==> src/rtl/fnd_pkg.sv <==
// rtl/fnd_pkg.sv - shared constants and helpers for the FND digit scan controller
package fnd_pkg;

    // Board defaults for a 100 MHz system clock: 1 ms slots, 160 ns dead-time.
    localparam int DEFAULT_SCAN_DIV    = 100_000;
    localparam int DEFAULT_DEAD_CYCLES = 16;

    // Width of the digit position index; never narrower than one bit.
    function automatic int pos_width(input int num_digits);
        return (num_digits <= 2) ? 1 : $clog2(num_digits);
    endfunction

    // Level of an inactive digit enable for the given polarity.
    function automatic logic digit_off(input logic active_low);
        return active_low;
    endfunction

endpackage

==> src/rtl/fnd_scan_divider.sv <==
// rtl/fnd_scan_divider.sv - slot cycle counter and digit position rotation
module fnd_scan_divider #(
    parameter int NUM_DIGITS = 4,
    parameter int SCAN_DIV   = 16,
    parameter int PW         = 2,
    parameter int KW         = 4
) (
    input  logic          clk,
    input  logic          rst_n,
    output logic [KW-1:0] k,
    output logic [KW-1:0] k_next,
    output logic [PW-1:0] pos,
    output logic [PW-1:0] pos_next,
    output logic          tick
);

    localparam logic [KW-1:0] K_LAST = KW'(SCAN_DIV - 1);
    localparam logic [PW-1:0] P_LAST = PW'(NUM_DIGITS - 1);

    // Next slot cycle and position; the position advances only when the slot wraps.
    always_comb begin
        k_next   = k + KW'(1);
        pos_next = pos;
        if (k == K_LAST) begin
            k_next   = '0;
            pos_next = (pos == P_LAST) ? '0 : pos + PW'(1);
        end
    end

    // Counters plus a registered tick that lines up with the last cycle of the slot.
    always_ff @(posedge clk or negedge rst_n) begin
        if (!rst_n) begin
            k    <= '0;
            pos  <= '0;
            tick <= 1'b0;
        end else begin
            k    <= k_next;
            pos  <= pos_next;
            tick <= (k_next == K_LAST);
        end
    end

endmodule

==> src/rtl/fnd_digit_scan_ctrl.sv <==
// rtl/fnd_digit_scan_ctrl.sv - multiplexed FND digit scan with dead-time, blanking and PWM
module fnd_digit_scan_ctrl
    import fnd_pkg::*;
#(
    parameter int NUM_DIGITS  = 4,
    parameter int SCAN_DIV    = DEFAULT_SCAN_DIV,
    parameter int BRIGHT_W    = 3,
    parameter int DEAD_CYCLES = DEFAULT_DEAD_CYCLES,
    parameter int ACTIVE_LOW  = 1,
    localparam int PW         = pos_width(NUM_DIGITS)
) (
    input  logic                  i_clk,
    input  logic                  i_reset_n,
    input  logic                  i_enable,
    input  logic [NUM_DIGITS-1:0] i_blank_mask,
    input  logic [BRIGHT_W-1:0]   i_brightness,
    output logic [PW-1:0]         o_digitPosition,
    output logic [NUM_DIGITS-1:0] o_digit,
    output logic                  o_scan_tick
);

    localparam int KW   = $clog2(SCAN_DIV);
    localparam int ON_W = KW + 1;
    localparam int SUB  = SCAN_DIV >> BRIGHT_W;
    localparam logic [NUM_DIGITS-1:0] OFF_VEC = {NUM_DIGITS{digit_off(ACTIVE_LOW != 0)}};

    logic [KW-1:0]         k;
    logic [KW-1:0]         k_next;
    logic [PW-1:0]         pos_next;
    logic [BRIGHT_W-1:0]   held_bright;
    logic                  held_blank;
    logic                  use_live;
    logic [BRIGHT_W-1:0]   bright_eff;
    logic                  blank_eff;
    logic [ON_W-1:0]       on_end;
    logic                  in_window;
    logic                  digit_on;
    logic [NUM_DIGITS-1:0] digit_next;

    fnd_scan_divider #(
        .NUM_DIGITS (NUM_DIGITS),
        .SCAN_DIV   (SCAN_DIV),
        .PW         (PW),
        .KW         (KW)
    ) u_divider (
        .clk      (i_clk),
        .rst_n    (i_reset_n),
        .k        (k),
        .k_next   (k_next),
        .pos      (o_digitPosition),
        .pos_next (pos_next),
        .tick     (o_scan_tick)
    );

    // Mask bit and brightness are captured during the first cycle of each slot.
    always_ff @(posedge i_clk or negedge i_reset_n) begin
        if (!i_reset_n) begin
            held_bright <= '0;
            held_blank  <= 1'b0;
        end else if (k == '0) begin
            held_bright <= i_brightness;
            held_blank  <= i_blank_mask[o_digitPosition];
        end
    end

    // Enable for the coming cycle. While the slot-start sample is being taken (and on the
    // edge entering a slot, which only matters with zero dead-time) the live inputs stand in
    // for the held copies so every cycle of a slot sees the same sampled values.
    always_comb begin
        use_live   = (k == '0) || (k_next == '0);
        bright_eff = use_live ? i_brightness : held_bright;
        blank_eff  = use_live ? i_blank_mask[pos_next] : held_blank;
        on_end     = ON_W'((int'(bright_eff) + 1) * SUB);
        in_window  = ({1'b0, k_next} >= ON_W'(DEAD_CYCLES)) && ({1'b0, k_next} < on_end);
        digit_on   = i_enable && !blank_eff && in_window;
        digit_next = OFF_VEC ^ (digit_on ? (NUM_DIGITS'(1) << pos_next) : '0);
    end

    // Registered digit enables so outputs change in step with the position.
    always_ff @(posedge i_clk or negedge i_reset_n) begin
        if (!i_reset_n) begin
            o_digit <= OFF_VEC;
        end else begin
            o_digit <= digit_next;
        end
    end

endmodule

==> config.mk <==
export PLATFORM = asap7
export DESIGN_NAME = fnd_digit_scan_ctrl
export DESIGN_NICKNAME = d
export VERILOG_FILES = /design/src/rtl/fnd_pkg.sv /design/src/rtl/fnd_scan_divider.sv /design/src/rtl/fnd_digit_scan_ctrl.sv
export SDC_FILE = /design/constraint.sdc
export NUM_CORES = 1
export LEC_CHECK = 0
export ABC_CLOCK_PERIOD_IN_PS = 1550
export BUFFER_PORTS_ARGS = -buffer_cell BUFx2_ASAP7_75t_R
export CAP_MARGIN = 20
export CORE_MARGIN = 0.5
export CORE_UTILIZATION = 36
export CORNER = TC
export DETAILED_ROUTE_END_ITERATION = 10
export PLACE_DENSITY_LB_ADDON = 0.25
export SYNTH_ARGS = -nofsm -noshare
export SYNTH_HDL_FRONTEND = slang
export SYNTH_SLANG_ARGS = --single-unit
export TNS_END_PERCENT = 100
==> constraint.sdc <==
# times in ps, capacitances in fF
create_clock -name i_clk -period 1550 [get_ports i_clk]
set_clock_uncertainty 20 [all_clocks]
set_input_delay 77.5 -clock i_clk [delete_from_list [all_inputs] [get_ports i_clk]]
set_output_delay 77.5 -clock i_clk [all_outputs]
set_load 5 [all_outputs]
* Word-level counts from Yosys, hierarchy flattened
Cells that the tools add are included. Widths: inputs -> output; s select.
Word-level totals: flip-flop bits (word level) 28, bits of input ports 10, output and inout port bits 7
Cells by class: add/sub/neg operators 3, $mul 1, magnitude comparators 4, equal/unequal tests 3, shift operators 1, muxes and demuxes 10, bitwise operators 1, reductions and logical operators 7
Operators by type and width (count):
- $eq 17x17->1 const B | 2
- $logic_not 17->1 | 2
- $lt 17x18->1 | 1
- $add 17x1->17 const B | 1
- $ge 17x5->1 const B | 1
- $mux 17 | 1
- $mul 4x12->16 const B | 1
- $lt 2x3->1 const B | 2
- $add 3x1->4 const B | 1
- $bmux 1 s2 | 2
- $mux 2 | 2
- $mux 4 | 1
- $not 4->4 | 1
- $shl 1x2->4 const A | 1
- $logic_and 1x1->1 | 3
- $mux 1 | 3
- $mux 3 | 1
- $add 2x1->2 const B | 1
- $eq 2x2->1 const B | 1
- $logic_not 1->1 | 1
- $logic_or 1x1->1 | 1

* Depth between registers and ports, before layout
Gate-level depths: netlist of run 1.
word-level depth 12, gate-level depth with buffers 13, depth with buffers taken out 11

* Modules after synthesis
Synthesis of run 1 repeated with hierarchy kept, for this count alone.
Second synthesis, totals: cells, all modules 278, area, all modules 35.648 µm²
Modules (own cells, without submodules):
- fnd_digit_scan_ctrl | instances 1, cells each 178, area each 20.529 µm², sequential area each 3.033 µm²
- fnd_scan_divider | instances 1, cells each 100, area each 15.119 µm², sequential area each 7.582 µm²

* Worst setup path before layout of run 1
Ideal clock, no wire load.
kind register to register, start point reg u_divider.k[0], end point reg o_digit[3], setup time 25.7 ps, arrival 471.6 ps, required time 1504.3 ps, setup slack 1032.7 ps, cell stages (with the launch flop) 14, clock period less this slack 517.3 ps, cell sequence DFFASRHQNx1 -> OR5x1 -> BUFx3 -> OR4x1 -> OA33x2 -> BUFx3 -> NAND2x1 -> BUFx2 -> OAI21x1 -> OR3x1 -> AO21x1 -> OA211x2 -> AND3x1 -> NAND2x1
Between the ends: cells in the longest elaborated chain, start to end 12, elaborated cells on any way between the ends 22, those cells by class 2 x add/sub; 1 x mul; 2 x order compare; 1 x eq/ne; 1 x shift; 7 x mux; 1 x bitwise; 7 x reduce/logical
RTL lines:
- start: declaration | line fnd_scan_divider.sv:10 | output logic [KW-1:0] k,
- start signal: assignment | line fnd_scan_divider.sv:37 | k <= k_next;
- $add 17x1->17 or $eq 17x17->1 (tied branches) | line fnd_scan_divider.sv:22, fnd_scan_divider.sv:24
- $mux 17 | line fnd_scan_divider.sv:24 | if (k == K_LAST) begin
- $logic_not 17->1 | line fnd_digit_scan_ctrl.sv:70 | use_live = (k == '0) || (k_next == '0);
- $logic_or 1x1->1 | line fnd_digit_scan_ctrl.sv:70
- $mux 3 | line fnd_digit_scan_ctrl.sv:71 | bright_eff = use_live ? i_brightness : held_bright;
- $add 3x1->4 | line fnd_digit_scan_ctrl.sv:73 | on_end = ON_W'((int'(bright_eff) + 1) * SUB);
- $mul 4x12->16 | line fnd_digit_scan_ctrl.sv:73
- $lt 17x18->1 | line fnd_digit_scan_ctrl.sv:74 | in_window = ({1'b0, k_next} >= ON_W'(DEAD_CYCLES)) && ({1'b0, k_next} < on_end);
- $logic_and 1x1->1 | line fnd_digit_scan_ctrl.sv:74
- $logic_and 1x1->1 | line fnd_digit_scan_ctrl.sv:75 | digit_on = i_enable && !blank_eff && in_window;
- $mux 4 * | line fnd_digit_scan_ctrl.sv:76 | digit_next = OFF_VEC ^ (digit_on ? (NUM_DIGITS'(1) << pos_next) : '0);
- $not 4->4 (no source line) *
- via digit_next[3] | line fnd_digit_scan_ctrl.sv:38 | logic [NUM_DIGITS-1:0] digit_next;
- end signal: assignment | line fnd_digit_scan_ctrl.sv:84 | o_digit <= digit_next;
- end: declaration | line fnd_digit_scan_ctrl.sv:18 | output logic [NUM_DIGITS-1:0] o_digit,
Mark *: on every way through the listed nets, which the timed path passes. The rest lies on a longest branch. The select of a mux whose other input is x is not followed. A chain may end at the register's enable or synchronous reset.

* Worst setup path after layout of run 1
start point reg u_divider.k[0], end point reg o_digit[0]
Same word-level chain as after synthesis.

==> results of run 1 <==
kinds of logic (layout without fill, tap and decap cells):
family,after synthesis,count (layout)
compound gates,86,86
fa+ha+maj,3,3
xor+xnor,16,16
buf+inv,45,48
other cells,1,28
flops,28,28
simple gates,122,122
metrics by stage:
stage | hold WS, ps | cell area (um^2) | util [%] | std cells | setup slack, ps
final | 14.81 | 41.14 | 40.57 | 405 | 930.4
after CTS | 15.76 | 41.14 | 40.57 | 405 | 936.9
after global placement | 46.83 | 40.85 | 40.28 | 401 | 954.3
after detailed placement | 47.88 | 40.85 | 40.28 | 401 | 948.8
after global routing | 17.44 | 41.14 | 40.57 | 405 | 910.4
after floorplan | 30.83 | 38.90 | - | 328 | 1033
area by class of cell:
class                   count  share of cell area (%)
clock buffers               3                  0.5315
clock inverters             1                  0.1772
inverters                  27                   2.906
multi-input cells         227                   59.32
flip-flops and latches     28                   25.80
well taps                  74                   5.245
tie cells                  28                   2.977
repair buffers             17                   3.047
layout by cell type, fill, tap and decap left out, types with 2 or more instances in the layout:
cell type / Yosys / layout
AO22x1_ASAP7_75t_R: 2 / 2
BUFx2_ASAP7_75t_R: 14 / 19
AND3x1_ASAP7_75t_R: 24 / 24
DFFASRHQNx1_ASAP7_75t_R: 28 / 28
NAND3x1_ASAP7_75t_R: 5 / 5
MAJx2_ASAP7_75t_R: 3 / 3
OR2x2_ASAP7_75t_R: 5 / 5
OAI21x1_ASAP7_75t_R: 9 / 9
AND2x2_ASAP7_75t_R: 19 / 19
AOI21x1_ASAP7_75t_R: 8 / 8
AO31x2_ASAP7_75t_R: 2 / 2
XOR2x2_ASAP7_75t_R: 6 / 6
AND5x1_ASAP7_75t_R: 2 / 2
AO21x1_ASAP7_75t_R: 22 / 22
OR3x1_ASAP7_75t_R: 16 / 16
XNOR2x2_ASAP7_75t_R: 10 / 10
OR4x1_ASAP7_75t_R: 10 / 10
OA211x2_ASAP7_75t_R: 10 / 10
TIEHIx1_ASAP7_75t_R: 1 / 28
OA21x2_ASAP7_75t_R: 18 / 18
OR5x1_ASAP7_75t_R: 2 / 2
NOR2x1_ASAP7_75t_R: 6 / 6
AND4x1_ASAP7_75t_R: 12 / 12
NAND2x1_ASAP7_75t_R: 19 / 19
INVx1_ASAP7_75t_R: 26 / 26
AOI211x1_ASAP7_75t_R: 2 / 2
AO221x1_ASAP7_75t_R: 8 / 8
power breakdown:
part / internal (W) / switching [W]
clock network: 0.00000232 / 0.00000705
logic: 0.00000366 / 0.00000399
registers: 0.0000140 / 0.000000411
per-layer routing:
| layer | wire, um | track usage, % | up-vias |
|---|---|---|---|
| M7 | 0 | 0 | - |
| M3 | 409 | 16.43 | 197 |
| M4 | 73 | 0.9706 | 17 |
| M2 | 318 | 20.40 | 1665 |
| M5 | 21 | 2.173 | 0 |
| M1 | - | - | 1119 |
| M6 | 0 | 0 | 0 |
how the worst min path moves through the flow:
stage	slack [ps]	end	cells after the start
2_1_floorplan	31	o_digit[0]$_DFF_PN1_	0
3_5_place_dp	48	u_divider.k[0]$_DFF_PN0_	0
4_1_cts	16	u_divider.tick$_DFF_PN0_	1
3_3_place_gp	47	u_divider.k[0]$_DFF_PN0_	0
6_report	15	u_divider.tick$_DFF_PN0_	1
5_1_grt	17	u_divider.tick$_DFF_PN0_	1
sequential cells by signal, summed over array words and instances (netlist names):
register,count
held_blank,1
u_divider.pos,2
u_divider.tick,1
u_divider.k,17
o_digit,4
held_bright,3
==> flow_results.org, run 1 <==
** Outcome
- Status :: finished, final reports clean

** Cells and area
- Post-layout net count :: 342
- Storage element area :: 10.61 um^2
- Fill cells in the final layout number 530.
- Synthesis-to-finish area growth :: 9.085%
- 0 antenna diodes ended up in the layout.
- In the final layout, the multi-input gates occupy 24.41 um^2.
- Fraction of layout instances using a drive strength above 1 :: 30.21%

** Route
- Number of antenna-violating nets in the routed design :: 0
- After detailed routing, the number of remaining DRC violations is 0.
- The first routing iteration left 86 violations.
- Vias after detailed routing :: roughly 3000
- Total detailed-routing wirelength :: 822 um
- The pre-antenna-repair detailed-routing pass consisted of 2 iterations.
- WL per Instance :: 2.030 um
- Via count normalized by instance count :: 7.402

** Synth
- Sorting the synthesized cells by area gives the leading types as DFFASRHQNx1_ASAP7_75t_R (28%), AND3x1_ASAP7_75t_R (5.6%), AO21x1_ASAP7_75t_R (5.1%).
- In this run the cell area of the synthesized design comes to roughly 38 um^2.
- The synthesized netlist devotes 6.803% of its cell area to XOR and XNOR gates.
- Post-synthesis share of cell area spent on and, or, nand and nor gates :: 30.65%
- The most used flip-flop cell after synthesis is DFFASRHQNx1_ASAP7_75t_R.
- Most common cell in the netlist :: DFFASRHQNx1_ASAP7_75t_R
- The biggest area contributor in the post-synthesis netlist is DFFASRHQNx1_ASAP7_75t_R.
- Post-Syn Instances :: 301
- The synthesized netlist devotes approximately a quarter of its cell area to compound gates.
- Share of synthesized cell area in full adder, half adder and majority cells :: 1.044%
- Main combinational cell family by area after synthesis :: simple AND/OR/NAND/NOR gates
- After synthesis, the mean cell area works out to 0.1253 um^2.
- FFs w/ async S/R, synth :: 100.0%
- The top cell type by area accounts for between 20 and 30% of the synthesized area.
- Most used standard cells in the synthesized netlist :: DFFASRHQNx1_ASAP7_75t_R (28), INVx1_ASAP7_75t_R (26), AND3x1_ASAP7_75t_R (24), AO21x1_ASAP7_75t_R (22)
- Sequential share of the synthesized area :: 28.14%
- FF+latch count, synth :: 28
- For this run, the number of Yosys warnings is 1.
- Library cells used by synthesis :: 38

** Floorplanning
- Standard-cell rows :: 37
- Once the floorplan was initialized, standard cells occupied 37.19% of the core.
- The die covers 126.2 um^2.
- The die is 11.24 um wide.
- Core Box Area :: 101.4 um^2
- Top-level port count :: 17
- Die boundary height :: between 10 and 15 um

** Worst setup path
- Data arrival time of the critical path :: between 600 and 700 ps
- Maximum cell stage delay along the critical path :: 93 ps
- For the worst flop-to-flop path, the logic depth is 10.
- The cell family contributing the most delay on the critical path is simple AND/OR/NAND/NOR gates.
- Number of cells on the critical path :: 10
- R2R Path Start :: u_divider.k[0]$_DFF_PN0_
- The most critical setup path has its endpoint at o_digit[0]$_DFF_PN1_.
- Worst endpoint required time :: approximately 1600 ps
- Critical path, cell by cell :: OR5x1 -> OR4x1 -> OA33x2 -> NAND2x1 -> OA21x2 -> XNOR2x2 -> AND4x1 -> OA211x2 -> OAI21x1 -> NAND2x1
- In this run the critical register-to-register path is captured at o_digit[0]$_DFF_PN1_.
- Of all nets on the critical path, the largest fanout is 29.
- Kind of critical path :: register to register
- Critical path launch point :: u_divider.k[0]$_DFF_PN0_
- The worst setup path is launched from a register.
- Number of buffers and inverters on the critical path :: 0
- In this design, the critical path's most frequently occurring cell is NAND2x1_ASAP7_75t_R.
- FF-to-FF setup slack :: 930 ps
- Standard cell with the maximum stage delay on the critical path :: DFFASRHQNx1_ASAP7_75t_R
- Element type at the critical path end :: register

** Global route
- Total routing usage reported by global routing :: ~8%
- Wire length of the first global-routing pass :: 1314 um
- Entering global routing, the biggest net connects 31 pins.
- Via count of the first global-routing pass :: about 2600
- Summed over all layers, the global routing overflow is 0.

** Timing
- Setup violations remaining at the end of the flow were counted as 0.
- Final Cycle Share :: 39.98%
- Setup repair after global routing left no endpoint under its margin.
- Slew at the pin with the worst max-slew slack :: 131.3 ps
- Timing-limited maximum frequency :: 1.614 GHz
- Final Critical Period :: 619.6 ps
- The max-slew violation count is 0.
- Setup TNS :: 0 ps
- The final hold violation count came to 0.
- The worst pin sits at a relative slew slack of about three fifths.

** CTS
- H-Tree Level Count :: 1
- Cts bufs inserted :: 3
- The tree built by TritonCTS fans out to 28 sinks.
- Number of buffers added to fix hold violations after cts :: 0
- Buffers added to address setup during post-CTS repair amount to 0.
- TritonCTS built the clock tree.
- Clock-pin slew was measured on the worst setup and hold paths at approximately 54 ps.
- Clock tree root buffer cell :: BUFx2_ASAP7_75t_R
- Worst-Skew Late Latency :: 55 ps
- Post-cts sizing count :: 0
- Maximum root-to-sink buffer count :: 2

** Placed design
- Final weighted congestion of routability-driven global placement :: between 0.5 and 0.6
- Number of port buffers :: 16
- Half-perimeter wire length after placement :: ~640 um

** Power and ir drop
- Leakage power :: 32.20 nW
- Peak ir drop on the vdd network :: 0.0002868 V
- Total power :: 0.00003148 W
- In this run the power density over the cells is 765.0 mW/mm^2.

** Worst hold path
- HP Class :: input pin to asynchronous set/reset pin

** Flow run
- Max-cap check violation count :: 0
Power figures use the tool's default switching activity.
==> run 2, diff against run 1 <==
--- a/config.mk
+++ b/config.mk
@@ -5,7 +5,7 @@
 export SDC_FILE = /design/constraint.sdc
 export NUM_CORES = 1
 export LEC_CHECK = 0
-export ABC_CLOCK_PERIOD_IN_PS = 1550
+export ABC_CLOCK_PERIOD_IN_PS = 590
 export BUFFER_PORTS_ARGS = -buffer_cell BUFx2_ASAP7_75t_R
 export CAP_MARGIN = 20
 export CORE_MARGIN = 0.5
==> constraint.sdc (replaced) <==
# times in ps, capacitances in fF
create_clock -name i_clk -period 590 [get_ports i_clk]
set_clock_uncertainty 20 [all_clocks]
set_input_delay 29.5 -clock i_clk [delete_from_list [all_inputs] [get_ports i_clk]]
set_output_delay 29.5 -clock i_clk [all_outputs]
set_load 5 [all_outputs]
==> flow_results.org, run 2 (synthesis gave the netlist of run 1 again) <==
** Outcome
- Status :: finished, final reports clean

** Worst setup path
- Element type at the critical path end :: register
- Worst R2R End :: o_digit[2]$_DFF_PN1_
- Startpoint type of the worst setup path :: register
- Kind of critical path :: register to register
- Critical path peak fanout :: 21
- At the worst endpoint, the required time is 606 ps.
- In this run the register-to-register setup slack is 24 ps.
- Reg2reg path depth :: 11
- The worst register-to-register path begins at u_divider.k[2]$_DFF_PN0_.
- Data arrives at the worst endpoint at 582 ps.

** Floorplanning
- Starting density of the core :: a little under two fifths
- For this design the top-level I/O count stands at 17.
- The floorplan step defined a core boundary enclosing 101.4 um^2.
- Die boundary height :: about 11 um
- In this run the core area contains 37 standard-cell rows.
- Die footprint :: 126.2 um^2
- Overall die width :: about 11 um

** Power and ir drop
- In this run, the clock network consumes about 29% of the power.
- Per report_power, the sequential group accounts for 45.7% of the total.
- Peak ir drop on the vdd network :: 0.0006026 V
- Internal power comes to 0.00005343 W.
- Net switching is 35.64% of the power.
- Power spent charging and discharging nets :: ~0.000030 W
- Combinational share of power :: 25.8%
- In this run the power density over the cells is 1965 mW/mm^2.
- Summed over all cells, the static leakage comes to roughly 34 nW.

** Route
- Dividing the detail-routed via count by the number of cells gives 7.387.
- Wire length on M4 :: 62 um
- After detailed routing, the average wire length per cell comes to 1.990 um.
- For this run, design rule violations remaining after detail routing come to 0.
- After detailed routing, the wire length on M2 is between 300 and 400 um.
- Number of antenna-violating nets in the routed design :: 0
- The first routing iteration left 64 violations.
- Before antenna repair, the detailed router went through 5 iterations.
- The routed layout has 3095 vias.
- DR WL M3 :: 430 um
- For this block, the routed nets add up to 834 um of wire.

** Timing
- Final Critical Period :: between 500 and 600 ps
- Setup violators final :: 0
- The final hold violation count came to 0.
- Setup TNS :: 0 ps
- Rel. slew slack :: 60.49%
- Timing-limited maximum frequency :: 1.768 GHz
- Final Cycle Share :: 95.86%
- Final hold analysis gives a worst-case slack of 6.775 ps.
- The max-slew violation count came to 0.
- Unrepaired setup endpoints after global routing :: false
- At the pin with the least slew margin, the transition time is 126.4 ps.

** Cells and area
- Highest-count cells in the layout ignoring fill and taps :: BUFx2_ASAP7_75t_R (30), DFFASRHQNx1_ASAP7_75t_R (28), TIEHIx1_ASAP7_75t_R (28)
- Ranked by flip-flop count, first place goes to u_divider.k.
- After filler insertion, the fill cell instance count of the layout stands at 534.
- Synthesis-to-finish area growth :: 12.06%
- Non-filler instance count after layout :: 419
- Most common cell after layout, fill and taps aside :: BUFx2_ASAP7_75t_R
- Fraction of layout instances using a drive strength above 1 :: between 30% and 40%
- Post-layout net count :: 356
- ANT cells :: 0
- The register with the most flip-flops in the layout has 17 of them.
- The largest registers in the layout are u_divider.k: 17 flops, o_digit: 4 flops, held_bright: 3 flops.

** Flow run
- Across the run, the number of max-cap violations was 0.

** CTS
- Post-cts sizing count :: 0
- Maximum root-to-sink buffer count :: 2
- CTS built an H-tree with a depth of 1.
- Worst-Skew Late Latency :: 54 ps
- The number of clock buffers added by TritonCTS is 3.
- TritonCTS clock tree :: built
- Clock-pin slew was measured on the worst setup and hold paths at 51 ps.
- Post-CTS repair timing setup buffer count :: 0
- After clock tree synthesis, the flow added hold-fix buffers numbering 11.
- Number of sinks driven by the clock tree :: 28
- Clock tree root buffer cell :: BUFx2_ASAP7_75t_R

** Global route
- Total routing usage reported by global routing :: about 8.2%
- The number of global-route vias before repair is roughly 2600.
- Leftover overflow at the end of global routing :: 0
- Wire length of the first global-routing pass :: between 1000 and 1500 um
- Pin count of the biggest net entering global routing :: 29

** Placed design
- Number of port buffers :: 16
- Routability-driven placement finished with a final weighted congestion of around 0.57.
- Including well taps, the total number of placed cells is 404.
- Half-perimeter wire length after placement :: 648.4 um

** Worst hold path
- The min-delay analysis places its worst path in the category input pin to asynchronous set/reset pin.
-- run 2: changes by cell type in the layout (fill, tap and decap cells not counted), sizes merged --
cell | before | now
BUF | 20 | 34
-- run 2: metal layers --
metal	part of all wire [%]	vias to the layer above	GRT usage [%]
M3	52	187	17.17
M5	1.3	0	1.438
M1	-	1147	-
M4	7.4	12	1.262
M2	40	1749	19.81
M6	0	0	0
M7	0	-	0
-- run 2: stage by stage --
stage / area [um^2] / utilization (%) / setup WS [ps] / power (W)
CTS: 42.27 / 41.68 / 30.22 / 0.00008386
global placement: 41.17 / 40.60 / 43.42 / 0.00005945
global route: 42.27 / 41.68 / 9.475 / 0.00008636
floorplan: 38.90 / - / 72.72 / 0.00005543
detailed placement: 41.17 / 40.60 / 36.85 / 0.00005938
finish: 42.27 / 41.68 / 24.43 / 0.00008307
-- run 2: worst max-delay path, cell delays in order, from the launching register on --
cell and delay (ps):
DFFASRHQNx1_ASAP7_75t_R 84, OR5x1_ASAP7_75t_R 76, OR4x1_ASAP7_75t_R 52, OA33x2_ASAP7_75t_R 60, BUFx3_ASAP7_75t_R 45, NAND3x1_ASAP7_75t_R 40
NAND2x1_ASAP7_75t_R 26, AO21x1_ASAP7_75t_R 28, OA211x2_ASAP7_75t_R 36, OA211x2_ASAP7_75t_R 40, AND3x1_ASAP7_75t_R 22, NAND2x1_ASAP7_75t_R 13
-- run 2: worst max-delay path by stage --
| stage | start | end | cells past startpoint |
|---|---|---|---|
| final | u_divider.k[2]$_DFF_PN0_ | o_digit[2]$_DFF_PN1_ | 11 |
| after global placement | u_divider.k[2]$_DFF_PN0_ | o_digit[1]$_DFF_PN1_ | 11 |
| after floorplan | u_divider.k[0]$_DFF_PN0_ | o_digit[3]$_DFF_PN1_ | 13 |
| after detailed placement | u_divider.k[2]$_DFF_PN0_ | o_digit[2]$_DFF_PN1_ | 11 |
| after CTS | u_divider.k[2]$_DFF_PN0_ | o_digit[2]$_DFF_PN1_ | 11 |
| after global routing | u_divider.k[2]$_DFF_PN0_ | o_digit[2]$_DFF_PN1_ | 11 |
-- run 2: layout make-up --
type / count / area [um^2] / share of cell area, %
clock inverters: 1 / 0.07290 / 0.1725
tie cells: 28 / 1.225 / 2.898
well taps: 74 / 2.158 / 5.105
multi-input cells: 227 / 24.41 / 57.74
inverters: 27 / 1.196 / 2.829
flip-flops and latches: 28 / 10.61 / 25.11
clock buffers: 3 / 0.2187 / 0.5174
repair buffers: 31 / 2.377 / 5.623
-- run 2: power by group through the flow --
stage	Sequential (W)	Clock, W	Combinational (W)
floorplan	0.0000386	0	0.0000169
global placement	0.0000394	0	0.0000201
detailed placement	0.0000394	0	0.0000200
CTS	0.0000379	0.0000246	0.0000213
global route	0.0000380	0.0000259	0.0000225
finish	0.0000379	0.0000237	0.0000214
==> run 3, diff against run 2 <==
--- a/config.mk
+++ b/config.mk
@@ -5,6 +5,7 @@
 export SDC_FILE = /design/constraint.sdc
 export NUM_CORES = 1
 export LEC_CHECK = 0
+export ABC_AREA = 1
 export ABC_CLOCK_PERIOD_IN_PS = 590
 export BUFFER_PORTS_ARGS = -buffer_cell BUFx2_ASAP7_75t_R
 export CAP_MARGIN = 20
==> flow_results.org, run 3 <==
** Power and ir drop
- IR analysis of the VDD net gives a maximum drop of 0.0006600 V.
- Pwr per Cell Area :: roughly 2000 mW/mm^2
- Total power :: 0.00008379 W
- For this design the static power due to leakage is between 30 and 40 nW.

** Worst setup path
- Critical path, cell by cell :: AND2x2 -> NAND3x1 -> NOR3x2 -> INVx5 -> OAI21x1 -> OAI21x1 -> XOR2x2 -> OAI21x1 -> NOR2x1 -> AOI21x1 -> OAI21x1 -> OAI21x1 -> AOI21x1 -> NAND2x1
- Standard cell with the maximum stage delay on the critical path :: DFFASRHQNx1_ASAP7_75t_R
- Startpoint type of the worst setup path :: register
- The most numerous cell type found on the critical path is OAI21x1_ASAP7_75t_R.
- Kind of critical path :: register to register
- For the worst setup path, the data required time is 605 ps.
- The cell family contributing the most delay on the critical path is compound AO/OA/AOI/OAI gates.
- Data arrival time of the critical path :: 530 ps
- Number of buffers and inverters on the critical path :: 1
- The worst setup path is captured at a register.
- In this design, the stage delay of the slowest critical-path cell is 84 ps.
- Along the worst path, the maximum fanout reaches 8.

** Floorplanning
- The die covers 118.3 um^2.
- The core region is 95.53 um^2.
- Die boundary height :: 10.88 um
- Starting density of the core :: a little under two fifths
- Top-level port count :: 17
- Overall die width :: around 11 um
- Standard-cell rows :: 36

** CTS
- Worst-Skew Late Latency :: 53 ps
- Post-CTS repair timing setup buffer count :: 0
- Number of sinks driven by the clock tree :: 28
- H-Tree Level Count :: 1
- Maximum root-to-sink buffer count :: 2
- CTS clock-pin slew for the worst setup and hold paths :: just under 50 ps
- Clock tree root buffer cell :: BUFx2_ASAP7_75t_R
- Cts bufs inserted :: 3
- TritonCTS clock tree :: built

** Placed design
- At the end of routability-driven placement, the weighted congestion stood at between 0.5 and 0.6.
- The HPWL after detailed placement is 535.5 um.
- The placed instances occupy a cell area of 39.47 um^2.
- Number of port buffers :: 16

** Synth
- Synthesis instantiated 29 different standard cells from the library.
- The synthesized netlist devotes around a fifth of its cell area to compound gates.
- Xor/xnor cell area share of the yosys netlist :: 7.766%
- Synthesized area divided by synthesized cell count :: 0.1232 um^2
- The largest total area in the synthesized netlist belongs to DFFASRHQNx1_ASAP7_75t_R.
- Ranking of synthesized cells by area :: DFFASRHQNx1_ASAP7_75t_R (30%), NAND2x1_ASAP7_75t_R (10%), NOR2x1_ASAP7_75t_R (9.0%)
- FFs w/ async S/R, synth :: 100.0%
- The mapped netlist covers 35.11 um^2.
- After synthesis, the largest family of logic cells by area is simple AND/OR/NAND/NOR gates.
- Most common cell in the netlist :: INVx1_ASAP7_75t_R
- Most used standard cells in the synthesized netlist :: INVx1_ASAP7_75t_R (48), NAND2x1_ASAP7_75t_R (41), NOR2x1_ASAP7_75t_R (36), DFFASRHQNx1_ASAP7_75t_R (28), OAI21x1_ASAP7_75t_R (26)
- Counting every instance in the synthesized netlist gives 285.
- Summing the areas of all fa, ha and maj instances in the mapped netlist gives 0% of the synthesized area.
- Primary FF master, synth :: DFFASRHQNx1_ASAP7_75t_R
- For this run, the number of Yosys warnings is 1.
- Post-synthesis share of cell area spent on and, or, nand and nor gates :: 35.67%
- FF+latch count, synth :: 28
- Fraction of post-synthesis cell area in the top cell type by area :: 30.23%
- After synthesis, flip-flops and latches occupy 30.23% of the total area.

** Global route
- Total routing usage reported by global routing :: 7.051%
- Via count of the first global-routing pass :: approximately 2200
- The first global-routing pass estimated 1076 um of wire.
- Entering global routing, the biggest net connects 25 pins.
- Global routing finished with a remaining overflow of 0.

** Cells and area
- Fillcell total :: 531
- Synthesis-to-finish area growth :: 15.82%
- Measured on the finished design, the core utilization comes to 42.57%.
- Regs by FF count :: u_divider.k: 17 flops, o_digit: 4 flops, held_bright: 3 flops
- ANT cells :: 0
- Fraction of layout instances using a drive strength above 1 :: 23.98%
- Ranked by flip-flop count, first place goes to u_divider.k.
- In the final design database the tool counted 353 nets.
- After routing the design area is 40.66 um^2.
- Most common cell after layout, fill and taps aside :: INVx1_ASAP7_75t_R
- The register with the most flip-flops in the layout has 17 of them.
- The library cells used most frequently in the layout, excluding fill and tap cells, are INVx1_ASAP7_75t_R (48), NAND2x1_ASAP7_75t_R (41), NOR2x1_ASAP7_75t_R (36).

** Flow run
- Max-cap violations in this run came to 0.

** Route
- Starting DRC count in detailed routing :: 32
- After detailed routing, the number of remaining DRC violations is 0.
- Number of antenna-violating nets in the routed design :: 0
- WL per Instance :: 1.589 um
- Via count normalized by instance count :: 5.865
- Total detailed-routing wirelength :: 658 um
- The pre-antenna-repair detailed-routing pass consisted of 2 iterations.
- The routed layout has 2428 vias.

** Timing
- Counting I/O delays and the setup requirement, the final critical path takes 514.9 ps.
- At the pin with the least slew margin, the transition time is 110.3 ps.
- Max Slew Vio Count :: 0
- Unrepaired setup endpoints after global routing :: false
- For this run, the top clock speed supported by timing is 1.942 GHz.
- Setup violations remaining at the end of the flow were counted as 0.
- Worst hold slack across all endpoints :: 6.067 ps
- Final Cycle Share :: 87.27%
- Final hold violations :: 0
- Measured against its own limit, the worst slew margin works out to 65.53%.
- Setup TNS :: 0 ps

** Worst hold path
- The min-delay analysis places its worst path in the category input pin to register.

** Outcome
- The flow ran to the end, and the final reports show no timing, DRC or antenna violations.
[run 3: cell types whose count changed in the layout (fill, tap and decap cells not counted), sizes merged, moves of 13 or more]
cell   before  now
AO21       23    8
NAND2      19   44
OR3        17    2
NOR2        6   41
OA21       18    5
OAI21       9   26
INV        28   53
AND3       24    7
[run 3: worst paths after layout]
check / slack [ps] / startpoint / end / cells after the start
setup / recovery: 75 / u_divider.k[0]$_DFF_PN0_ / o_digit[0]$_DFF_PN1_ / 14
hold / removal: 6 / i_brightness[0] / held_bright[0]$_DFFE_PN0P_ / 4
setup reg to reg: 75 / u_divider.k[0]$_DFF_PN0_ / o_digit[0]$_DFF_PN1_ / 14
hold reg to reg: 36 / u_divider.k[0]$_DFF_PN0_ / u_divider.k[0]$_DFF_PN0_ / 0
max in group asynchronous: 489 / i_reset_n / u_divider.tick$_DFF_PN0_ / 5
min in group asynchronous: 12 / i_reset_n / o_digit[0]$_DFF_PN1_ / 5
[run 3: layout make-up]
cell class              instances  area, um^2  area share [%]
tie cells                      28       1.225           3.012
repair buffers                 27       1.968           4.840
flip-flops and latches         28       10.61           26.10
clock buffers                   4      0.3937          0.9681
multi-input cells             202       21.93           53.93
inverters                      53       2.435           5.988
well taps                      72       2.100           5.163
[run 3: what timing repair did]
action                     in CTS  in global routing
resized for setup               0                  0
hold buffers                   11                  0
hold endpoints to repair       31                  0
setup endpoints to repair       0                  0
[run 3: tightest hold or removal path: cells and delay by family]
| kind | cells | cell delay [ps] |
|---|---|---|
| compound gates | 1 | 19 |
| buf+inv | 3 | 53 |
[run 3: power breakdown]
part / total, W / internal [W] / switching (W)
sequential: 0.0000374 / 0.0000368 / 0.000000539
clock: 0.0000278 / 0.0000110 / 0.0000168
combinational: 0.0000187 / 0.00000672 / 0.0000119
total: 0.0000838 / 0.0000546 / 0.0000292
[run 3: cell families (layout without fill, tap and decap cells)]
| group | count (synthesis) | in the layout |
|---|---|---|
| DFF | 28 | 28 |
| other | 1 | 28 |
| AOI/OAI and AO/OA | 59 | 59 |
| buffers and inverters | 54 | 84 |
| and+or+nand+nor | 126 | 126 |
| xor gates and xnor gates | 17 | 17 |
[run 3: through the flow]
stage / instances / worst slack [ps]
2_1_floorplan: 312 / 121.7
3_3_place_gp: 399 / 82.17
3_5_place_dp: 399 / 78.06
4_1_cts: 414 / 72.66
5_1_grt: 414 / 52.43
6_report: 414 / 75.10
[run 3: layer usage]
| layer | track usage (%) | up-vias | wire (um) |
|---|---|---|---|
| M7 | 0 | - | 0 |
| M1 | - | 982 | - |
| M2 | 17.35 | 1345 | 284 |
| M3 | 14.52 | 81 | 336 |
| M4 | 0.5023 | 20 | 22 |
| M6 | 0 | 0 | 0 |
| M5 | 1.769 | 0 | 15 |
